$ cat src/rtl/rows_inverse_stream_if.sv
// ---------------------------------------------------------------------------
// rows_inverse_stream_if
// Byte-serial handshake bundle for rows_inverse_stream.
//   in_valid  / in_ready   : input byte handshake (permuted state in)
//   in_data   [7:0]        : permuted-state byte, row-major
//   in_sel    [1:0]        : row-swap key field, meaningful with byte 0 only
//   out_valid / out_ready  : output byte handshake (restored state out)
//   out_data  [7:0]        : restored-state byte, row-major
//   out_last               : marks byte 15 of an output frame
// The slave modport is the block's view; master is the link/driver view.
// ---------------------------------------------------------------------------
interface rows_inverse_stream_if;
    logic       in_valid;
    logic       in_ready;
    logic [7:0] in_data;
    logic [1:0] in_sel;
    logic       out_valid;
    logic       out_ready;
    logic [7:0] out_data;
    logic       out_last;

    modport master (
        output in_valid, in_data, in_sel, out_ready,
        input  in_ready, out_valid, out_data, out_last
    );

    modport slave (
        input  in_valid, in_data, in_sel, out_ready,
        output in_ready, out_valid, out_data, out_last
    );
endinterface

$ cat src/rtl/rows_inverse_stream.sv
// ---------------------------------------------------------------------------
// rows_inverse_stream
// Collects one 16-byte (4x4) cipher state byte by byte, then streams it back
// out with the whole-row swap of the forward row stage undone. The swap is
// chosen by the 2-bit key field captured with byte 0 of each frame.
// Ports:
//   clk  : rising-edge clock
//   rst  : synchronous active-high reset (clears buffer, counters, key, FSM)
//   bus  : rows_inverse_stream_if.slave (input and output byte streams)
// The block alternates FILL (accept 16 bytes) and DRAIN (emit 16 bytes);
// all outputs depend only on registered state and out_ready.
// ---------------------------------------------------------------------------
module rows_inverse_stream (
    input  logic                   clk,
    input  logic                   rst,
    rows_inverse_stream_if.slave   bus
);

    typedef enum logic {
        FILL  = 1'b0,
        DRAIN = 1'b1
    } state_t;

    state_t     state_q, state_d;
    logic [3:0] wcnt_q, wcnt_d;
    logic [3:0] rcnt_q, rcnt_d;
    logic [1:0] sel_q, sel_d;
    logic [7:0] buf_q [16];

    logic       in_ready_s;
    logic       out_valid_s;
    logic       in_fire;
    logic       out_fire;
    logic [1:0] src_row_s;
    logic [3:0] rd_idx;

    assign in_fire  = bus.in_valid & in_ready_s;
    assign out_fire = out_valid_s & bus.out_ready;

    // Source row (w=0, x=1, y=2, z=3) feeding output row r (a=0..d=3).
    // Each table packs src(d),src(c),src(b),src(a) from MSB to LSB.
    function automatic logic [1:0] src_row(input logic [1:0] sel, input logic [1:0] r);
        logic [7:0] tbl;
        tbl = 8'b11_00_01_10;
        case (sel)
            2'b00:   tbl = 8'b11_00_01_10; // a<-y b<-x c<-w d<-z
            2'b01:   tbl = 8'b01_10_11_00; // a<-w b<-z c<-y d<-x
            2'b10:   tbl = 8'b10_11_00_01; // a<-x b<-w c<-z d<-y
            default: tbl = 8'b00_01_10_11; // a<-z b<-y c<-x d<-w
        endcase
        return tbl[{r, 1'b0} +: 2];
    endfunction

    // ---------------- FSM: state register ----------------
    always_ff @(posedge clk) begin
        if (rst) begin
            state_q <= FILL;
        end else begin
            state_q <= state_d;
        end
    end

    // ---------------- FSM: next-state logic ----------------
    always_comb begin
        state_d = state_q;
        case (state_q)
            FILL:    if (in_fire && (wcnt_q == 4'hF))  state_d = DRAIN;
            DRAIN:   if (out_fire && (rcnt_q == 4'hF)) state_d = FILL;
            default: state_d = FILL;
        endcase
    end

    // ---------------- FSM: outputs ----------------
    always_comb begin
        in_ready_s  = 1'b0;
        out_valid_s = 1'b0;
        case (state_q)
            FILL:    in_ready_s  = 1'b1;
            DRAIN:   out_valid_s = 1'b1;
            default: in_ready_s  = 1'b0;
        endcase
    end

    // ---------------- counters and key capture ----------------
    // Counters are 4 bits, so the step past 15 wraps to 0 by itself.
    always_comb begin
        wcnt_d = wcnt_q;
        rcnt_d = rcnt_q;
        sel_d  = sel_q;
        if (in_fire) begin
            wcnt_d = wcnt_q + 4'd1;
            if (wcnt_q == 4'd0) begin
                sel_d = bus.in_sel;
            end
        end
        if (out_fire) begin
            rcnt_d = rcnt_q + 4'd1;
        end
    end

    always_ff @(posedge clk) begin
        if (rst) begin
            wcnt_q <= 4'd0;
            rcnt_q <= 4'd0;
            sel_q  <= 2'b00;
        end else begin
            wcnt_q <= wcnt_d;
            rcnt_q <= rcnt_d;
            sel_q  <= sel_d;
        end
    end

    // ---------------- state buffer ----------------
    // One register per byte: the buffer must clear on reset and is read
    // combinationally at the permuted address, so it stays in flops.
    generate
        for (genvar gi = 0; gi < 16; gi++) begin : g_buf
            always_ff @(posedge clk) begin
                if (rst) begin
                    buf_q[gi] <= 8'h00;
                end else if (in_fire && (wcnt_q == 4'(gi))) begin
                    buf_q[gi] <= bus.in_data;
                end
            end
        end
    endgenerate

    // ---------------- read side ----------------
    assign src_row_s = src_row(sel_q, rcnt_q[3:2]);
    assign rd_idx    = {src_row_s, rcnt_q[1:0]};

    assign bus.in_ready  = in_ready_s;
    assign bus.out_valid = out_valid_s;
    assign bus.out_data  = buf_q[rd_idx];
    assign bus.out_last  = out_valid_s & (rcnt_q == 4'hF);

endmodule

$ cat src/flat_wrapper.sv
// flat-port wrapper written by rule: the top's interface ports become plain ports
module rows_inverse_stream_flat 
  (clk, rst, bus_in_valid, bus_in_data, bus_in_sel, bus_out_ready, bus_in_ready, bus_out_valid, bus_out_data, bus_out_last);
  rows_inverse_stream_if bus_i ();
  input  logic clk;
  input  logic rst;
  input wire logic [$bits(bus_i.in_valid)-1:0] bus_in_valid;
  input wire logic [$bits(bus_i.in_data)-1:0] bus_in_data;
  input wire logic [$bits(bus_i.in_sel)-1:0] bus_in_sel;
  input wire logic [$bits(bus_i.out_ready)-1:0] bus_out_ready;
  output wire logic [$bits(bus_i.in_ready)-1:0] bus_in_ready;
  output wire logic [$bits(bus_i.out_valid)-1:0] bus_out_valid;
  output wire logic [$bits(bus_i.out_data)-1:0] bus_out_data;
  output wire logic [$bits(bus_i.out_last)-1:0] bus_out_last;
  assign bus_i.in_valid = bus_in_valid;
  assign bus_i.in_data = bus_in_data;
  assign bus_i.in_sel = bus_in_sel;
  assign bus_i.out_ready = bus_out_ready;
  assign bus_in_ready = bus_i.in_ready;
  assign bus_out_valid = bus_i.out_valid;
  assign bus_out_data = bus_i.out_data;
  assign bus_out_last = bus_i.out_last;
  rows_inverse_stream u_core (.clk(clk), .rst(rst), .bus(bus_i));
endmodule
$ cat config.mk
export PLATFORM = ihp-sg13g2
export DESIGN_NAME = rows_inverse_stream_flat
export DESIGN_NICKNAME = d
export VERILOG_FILES = /design/src/rtl/rows_inverse_stream_if.sv /design/src/rtl/rows_inverse_stream.sv /design/src/flat_wrapper.sv
export SDC_FILE = /design/constraint.sdc
export NUM_CORES = 1
export LEC_CHECK = 0
export ABC_CLOCK_PERIOD_IN_PS = 1500
export BUFFER_PORTS_ARGS = -buffer_cell sg13g2_buf_2
export CAP_MARGIN = 20
export CORE_UTILIZATION = 45
export CTS_CLUSTER_SIZE = 5
export DETAILED_ROUTE_END_ITERATION = 8
export HOLD_SLACK_MARGIN = 0.08
export SYNTH_ARGS = -nofsm -noshare
export SYNTH_HDL_FRONTEND = slang
export SYNTH_SLANG_ARGS = --single-unit
$ cat constraint.sdc
create_clock -name clk -period 1.5 [get_ports clk]
set_input_delay 0.075 -clock clk [delete_from_list [all_inputs] [get_ports clk]]
set_output_delay 0.075 -clock clk [all_outputs]
set_load 0.02 [all_outputs]
==> run_results.csv, run 1 <==
group,metric,value,unit
worst_setup_path,critPathArrivalTime,1440,ps
clock_network,cts_root_buffer,"buf_8",
place,place_hpwl,19240,um
worst_setup_path,cp.buffers_inverters,3,
sta,fin_crit_sh,100.8,%
worst_hold_path,hp-start,"bus_in_valid",
die,die_w,209.2,um
final_layout,layout.nets,932,
global_routing,grt_max_degree,17,
clock_network,clk_pin_slew,30,ps
global_routing,grt_pass1_wl,40130,um
sta,timing_hold_violations_final,0,
worst_setup_path,timing.reg2reg.setup_slack,160,ps
worst_setup_path,startpoint_type,"flop",
die,io_pins,25,
clock_network,cts_buffers,49,
routing,drtIter0Drc,253,
synth,yosys_warnings,1,
synth,synth_cells,681,
die,n_tap_cell,0,
global_routing,grt_usage,8.051,%
routing,ant_nets,0,
final_layout,nFillCells,1554,
synth,ys.flop_type,"dfrbpq_1",
die,die_h,209.2,um
global_routing,grt_pass1_vias,5751,
worst_hold_path,min_to,"u_core.state_q",
routing,routed_wl,25900,um
pwr,ir_drop,0.005875,V
sta,rsz0062_at_grt,"true",
sta,relSlewSlack,82.81,%
synth,yosysSeqAreaShare,49.86,%
worst_setup_path,slowest_stage,"dfrbpq_2",
routing,detail_route.wl_per_cell,27.94,um
sta,final.setup_skew,9.619,ps
worst_setup_path,rr_endpoint,"u_core.buf_q[5][5]",
synth,syn_avg_cell_area,20.05,um2
final_layout,design_area,16570,um2
synth,ys_ff_latch,139,
worst_setup_path,required,1420,ps
place,gp_congestion,0.5092,
routing,drtPass1Iterations,4,
final_layout,area_growth,21.31,%
worst_hold_path,hp-class,"primary input to flop",
pwr,p_per_area,601.6,nW/um2
final_layout,final_cell_mix,"tiehi, dfrbpq_1, mux2_1",
worst_setup_path,worstPathMaxFanout,8,
sta,drv_slew,0,
final_layout,layout_commonest_cell,"tiehi",
place,placed_area,14590,um2
die,dieArea,43770,um2
global_routing,grt-ovfl-total,0,
final_layout,layout.cells.non_filler,927,
worst_setup_path,critical_path.top_delay_family,"multiplexers",
worst_hold_path,hold-path-cell-count,5,
clock_network,clock_latency,370,ps
sta,worst_slew_pin_slew,430.9,ps
sta,setup_viol_count_final,3,
clock_network,cts_htree_levels,5,
pwr,power,9.967,mW
synth,synth_area,13660,um2
run,cap_violations,0,
final_layout,utilization,56.05,%
routing,drc,0,
sta,max_freq,0.6613,GHz
worst_setup_path,crit_path_end_kind,"output pin",
worst_setup_path,rr_startpoint,"u_core.wcnt_q[2]",
place,post-place-ws,171.3,ps
status,violations,"max-fanout violations, negative setup slack",
final_layout,multi_input_area,5913,um2
synth,yosys.cell_types.count,35,
worst_setup_path,path_class,"flop to output pin",
status,outcome,"finished, violations left",
worst_setup_path,crit_chain,"buf_8, buf_16, mux2_1, mux4_1, nand2_1, nand3_1, buf_2",
worst_setup_path,reg2regPathDepth,4,
clock_network,cts_tree,"done",
final_layout,regArea,6815,um2
routing,wl_metal3,11430,um
routing,drt-metal2-wl,13430,um
place,io_buffers,24,
sta,timing.final.ws_setup,-12.23,ps
die,start_util,46.21,%
clock_network,clk_path_buf_depth,3,
final_layout,insertedDiodeCount,0,
die,row_count,45,
global_routing,antenna_found_initial,0,
final_layout,drive_gt1_share,12.84,%
worst_setup_path,slowest_delay,200,ps
sta,drv_fanout,1,
die,core,29560,um2
routing,vias,5319,
routing,dr_wl_metal4,1042,um
pwr,p_leak,919.3,nW
place,place_inst,850,
clock_network,cts.sinks,139,
sta,finalCriticalPeriod,1512,ps
routing,via_per_inst,5.738,
## metrics by stage
step | setup TNS [ps] | hold slack, ps
after floorplan | 0 | 180.8
after global placement | 0 | 258.5
after detailed placement | 0 | 265.2
after CTS | -235.1 | 100.2
after global routing | -596.0 | 118.3
final | -21.15 | 133.9
## power by group
part           switching [mW]  internal [mW]
combinational           0.203          0.129
clock                    1.35           3.18
sequential             0.0215           5.08
## routing by layer
metal	part of all wire (%)	global-route usage [%]	vias to the layer above
Metal1	-	-	2789
Metal2	52	19.91	2429
Metal3	44	12.78	101
Metal4	4.0	0.3111	0
Metal5	0	0	-
## state kept, by name, indices dropped and copies added, names as in the netlist
name / flops
u_core.buf_q: 128
u_core.rcnt_q: 4
u_core.wcnt_q: 4
u_core.sel_q: 2
u_core.state_q: 1
## cells in the mapped netlist (2+ instances only)
master    number  area [um2]
xor2_1         5       72.58
a21oi_2        2       29.03
buf_4         16       232.2
nor3_1         4       36.29
inv_1          4       21.77
nand3_1       12       108.9
nand2b_1      27       244.9
mux2_1       112        2032
buf_1         26       188.7
nand2_1       89       645.9
nor4_2         2       43.55
mux4_1        24       914.5
nand4_1        5       54.43
nor2_1        15       108.9
o21ai_1       26       235.9
and2_1         3       27.22
dfrbpq_1     139        6809
buf_8         14       330.2
nor2b_1       83       753.0
xnor2_1        3       43.55
buf_2         12       108.9
and4_1         2       29.03
a21oi_1       43       390.1
nor3_2         2       32.66
## kinds of logic after synthesis
group / count (synthesis) / synth area share [%]
xor gates and xnor gates: 8 / 0.8503
DFF: 139 / 49.86
and+or+nand+nor: 251 / 15.92
muxes: 136 / 21.58
other: 1 / 0.05314
AOI/OAI and AO/OA: 71 / 4.796
buffers and inverters: 75 / 6.948
## how the worst max path moves through the flow
stage	from	to	slack, ps	depth (start not counted)
after floorplan	u_core.state_q	u_core.buf_q[13][0]	360	7
after global placement	u_core.rcnt_q[0]	bus_out_data[3]	190	7
after detailed placement	u_core.wcnt_q[2]	u_core.buf_q[5][5]	170	4
after CTS	u_core.rcnt_q[0]	bus_out_data[7]	-40	7
after global routing	u_core.rcnt_q[0]	bus_out_data[3]	-80	7
final	u_core.rcnt_q[0]	bus_out_data[3]	-10	7
## worst min-delay path, delay by kind of cell
kind / cells / cell delay [ps]
buf+inv: 1 / 80
simple gates: 3 / 260
compound gates: 1 / 50
## cell type report
class | count | area share (%)
flip-flops and latches | 139 | 41.13
inverters | 5 | 0.1862
clock buffers | 49 | 9.079
multi-input cells | 466 | 35.69
clock inverters | 11 | 0.3614
repair buffers | 118 | 7.458
tie cells | 139 | 6.089
## what timing repair did
action                                 CTS  global route
hold buffers                            13             0
endpoints found under the hold margin   45             0
setup endpoints to repair                8             8
resized for setup                       22             8
setup buffers                            1             3
pin swaps                                5             3
(Power assumes the default switching activity.)
==> inputs of run 2 (changes only) <==
--- a/config.mk
+++ b/config.mk
@@ -5,6 +5,7 @@
 export SDC_FILE = /design/constraint.sdc
 export NUM_CORES = 1
 export LEC_CHECK = 0
+export ABC_AREA = 1
 export ABC_CLOCK_PERIOD_IN_PS = 1500
 export BUFFER_PORTS_ARGS = -buffer_cell sg13g2_buf_2
 export CAP_MARGIN = 20
==> run 2 against run 1 <==
Against the previous run: sequential share of layout area decreased by 0.32 points; via count up 22%; wire length grew 11%; cell area rose by 0.88%; fmax is 3.5% higher; worst hold slack worse by 35 ps; core utilization rose by 2.9 points; highest routed layer is now Metal5; the flow finishes with violations (max-fanout violations); combinational power increased by 29%; die area shrank 3.3%; first-iteration DRC count rose by 25%; largest cell class unchanged; synthesized area shrank 4.0%; flip-flop and latch count unchanged.
==> run_results.csv, run 2 <==
group,metric,value,unit
die,die_h,205.7,um
worst_setup_path,startpoint_type,"flop",
routing,routed_wl,28630,um
final_layout,largest_register_ffs,128,
pwr,p_leak,819.0,nW
worst_setup_path,slowest_delay,240,ps
run,cap_violations,0,
routing,detail_route.wl_per_cell,23.62,um
routing,drtIter0Drc,317,
final_layout,insertedDiodeCount,0,
final_layout,utilization,58.97,%
worst_setup_path,crit_path_end_kind,"output pin",
synth,yosys.cell_types.count,28,
worst_setup_path,timing.reg2reg.setup_slack,110,ps
final_layout,layout_commonest_cell,"nand2_1",
global_routing,grt_max_degree,17,
clock_network,clk_path_buf_depth,3,
synth,ys_top_cells_by_area,"dfrbpq_1, nand2_1, o21ai_1",
worst_setup_path,startpoint,"u_core.rcnt_q[0]",
synth,yosysSeqAreaShare,51.94,%
die,start_util,46.25,%
synth,yosysTopAreaCellShare,51.94,%
global_routing,grt-ovfl-total,0,
worst_setup_path,path_class,"flop to output pin",
worst_setup_path,required,1420,ps
die,die_w,205.7,um
clock_network,clk_pin_slew,30,ps
sta,rsz0062_at_grt,"true",
routing,ant_nets,0,
synth,yosys_warnings,1,
sta,fin_crit_sh,97.39,%
status,violations,"max-fanout violations",
place,place_hpwl,20930,um
final_layout,top_register,"u_core.buf_q",
worst_setup_path,cp_num_cells,9,
routing,dr_wl_metal4,988,um
sta,worst_slew_pin_slew,333.6,ps
worst_setup_path,crit_chain,"nand2_2, buf_8, buf_4, nor2_1, nor2_1, nand3_1, nand3_1, nand2_2, buf_2",
sta,relSlewSlack,86.70,%
worst_setup_path,worstPathMaxFanout,8,
clock_network,clock_latency,370,ps
sta,final.setup_skew,6.993,ps
die,core,28340,um2
routing,wl_metal3,13490,um
sta,drv_fanout,1,
die,io_pins,25,
synth,yosysMostFrequentCell,"nand2_1",
die,row_count,44,
worst_setup_path,reg2regPathDepth,8,
final_layout,final_cell_mix,"nand2_1, inv_1, tiehi",
worst_setup_path,critPathArrivalTime,1390,ps
worst_setup_path,cp.buffers_inverters,3,
synth,synthTopCellsByCount,"nand2_1, dfrbpq_1, inv_1",
worst_setup_path,critical_path.top_delay_family,"simple AND/OR/NAND/NOR gates",
worst_setup_path,rr_startpoint,"u_core.state_q",
pwr,ir_drop,0.01662,V
sta,timing.final.ws_setup,39.15,ps
final_layout,drive_gt1_share,14.27,%
clock_network,cts.sinks,139,
sta,finalCriticalPeriod,1461,ps
sta,timing_hold_violations_final,0,
worst_setup_path,rr_endpoint,"u_core.sel_q[0]",
routing,vias,6502,
global_routing,grt_usage,9.157,%
clock_network,cts_htree_levels,5,
sta,drv_slew,0,
place,post-place-ws,151.8,ps
pwr,p_per_area,603.0,nW/um2
status,outcome,"finished, violations left",
global_routing,antenna_found_initial,0,
clock_network,cts_root_buffer,"buf_8",
routing,via_per_inst,5.365,
synth,yosys.area.top_type,"dfrbpq_1",
sta,setup_viol_count_final,0,
synth,synth_area,13110,um2
global_routing,grt_pass1_wl,43440,um
synth,ys.flop_type,"dfrbpq_1",
place,io_buffers,24,
final_layout,layout.nets,1217,
clock_network,cts_tree,"done",
worst_hold_path,hp-class,"primary input to flop",
routing,drtPass1Iterations,4,
global_routing,grt_pass1_vias,6412,
worst_setup_path,critical_path.endpoint,"bus_out_data[6]",
sta,max_freq,0.6845,GHz
die,n_tap_cell,0,
final_layout,area_growth,27.49,%
pwr,power,10.08,mW
synth,ys_ff_latch,139,
worst_setup_path,slowest_stage,"dfrbpq_2",
final_layout,reg_top3,"u_core.buf_q: 128 flops, u_core.rcnt_q: 4 flops, u_core.wcnt_q: 4 flops",
routing,drc,0,
synth,syn_avg_cell_area,14.01,um2
clock_network,cts_buffers,49,
routing,drt-metal2-wl,14090,um
synth,synth_cells,936,
place,gp_congestion,0.4646,
die,dieArea,42300,um2
[run 2: routing by layer]
layer | global-route usage (%) | up-vias | part of all wire (%)
Metal1 | - | 3414 | -
Metal2 | 21.32 | 2922 | 49
Metal3 | 15.80 | 159 | 47
Metal4 | 0.01049 | 7 | 3.5
Metal5 | 0 | - | 0.24
[run 2: where the power goes]
part | internal, mW | switching [mW] | total [mW]
sequential | 5.07 | 0.0168 | 5.09
clock | 3.18 | 1.38 | 4.56
combinational | 0.142 | 0.286 | 0.427
[run 2: timing repair]
| item | in CTS | in global routing |
|---|---|---|
| setup buffers | 8 | 18 |
| hold endpoints to repair | 34 | 0 |
| setup endpoints to repair | 8 | 19 |
| pin swaps | 12 | 26 |
| gates resized for setup | 41 | 46 |
| hold buffers | 13 | 0 |
[run 2: cell type report]
| type | count | area (um2) |
|---|---|---|
| clock buffers | 49 | 1504 |
| clock inverters | 11 | 59.88 |
| fillers | 1560 | 11630 |
| inverters | 148 | 863.7 |
| multi-input cells | 599 | 5002 |
| flip-flops and latches | 139 | 6820 |
| tie cells | 139 | 1009 |
| repair buffers | 127 | 1453 |
[run 2: worst min-delay path by stage]
stage	from	slack, ps	cells after the start	end
after floorplan	bus_in_sel[0]	180	2	u_core.sel_q[0]
after global placement	bus_in_sel[1]	250	3	u_core.sel_q[1]
after detailed placement	bus_in_sel[0]	260	3	u_core.sel_q[0]
final	bus_in_data[6]	100	4	u_core.buf_q[14][6]
after CTS	bus_in_data[4]	80	4	u_core.buf_q[14][4]
after global routing	bus_in_data[4]	90	4	u_core.buf_q[14][4]
[run 2: cell families after synthesis]
family | after synthesis | share of synthesized area (%)
other | 1 | 0.05536
AO/OA/AOI/OAI | 146 | 10.16
flip-flops | 139 | 51.94
buffers and inverters | 197 | 10.42
AND/OR/NAND/NOR | 449 | 26.98
XOR/XNOR | 4 | 0.4429
[run 2: worst reg2reg max path, stage delays in order (launching register included)]
cell	delay (ps)
dfrbpq_1	280
nor2_1	160
nand3_1	160
buf_1	100
inv_1	40
a21oi_2	70
nand2_1	50
nand2_1	50
dlygate4sd3_1	380
[run 2: stage by stage]
step	area [um2]	instances	setup TNS [ps]	hold slack, ps
floorplan	14110	1074	0	177.8
global placement	14300	1113	0	249.9
detailed placement	14300	1113	0	255.1
CTS	16300	1194	-3.189	81.74
global route	16710	1212	-465.9	89.17
finish	16710	1212	0	99.17
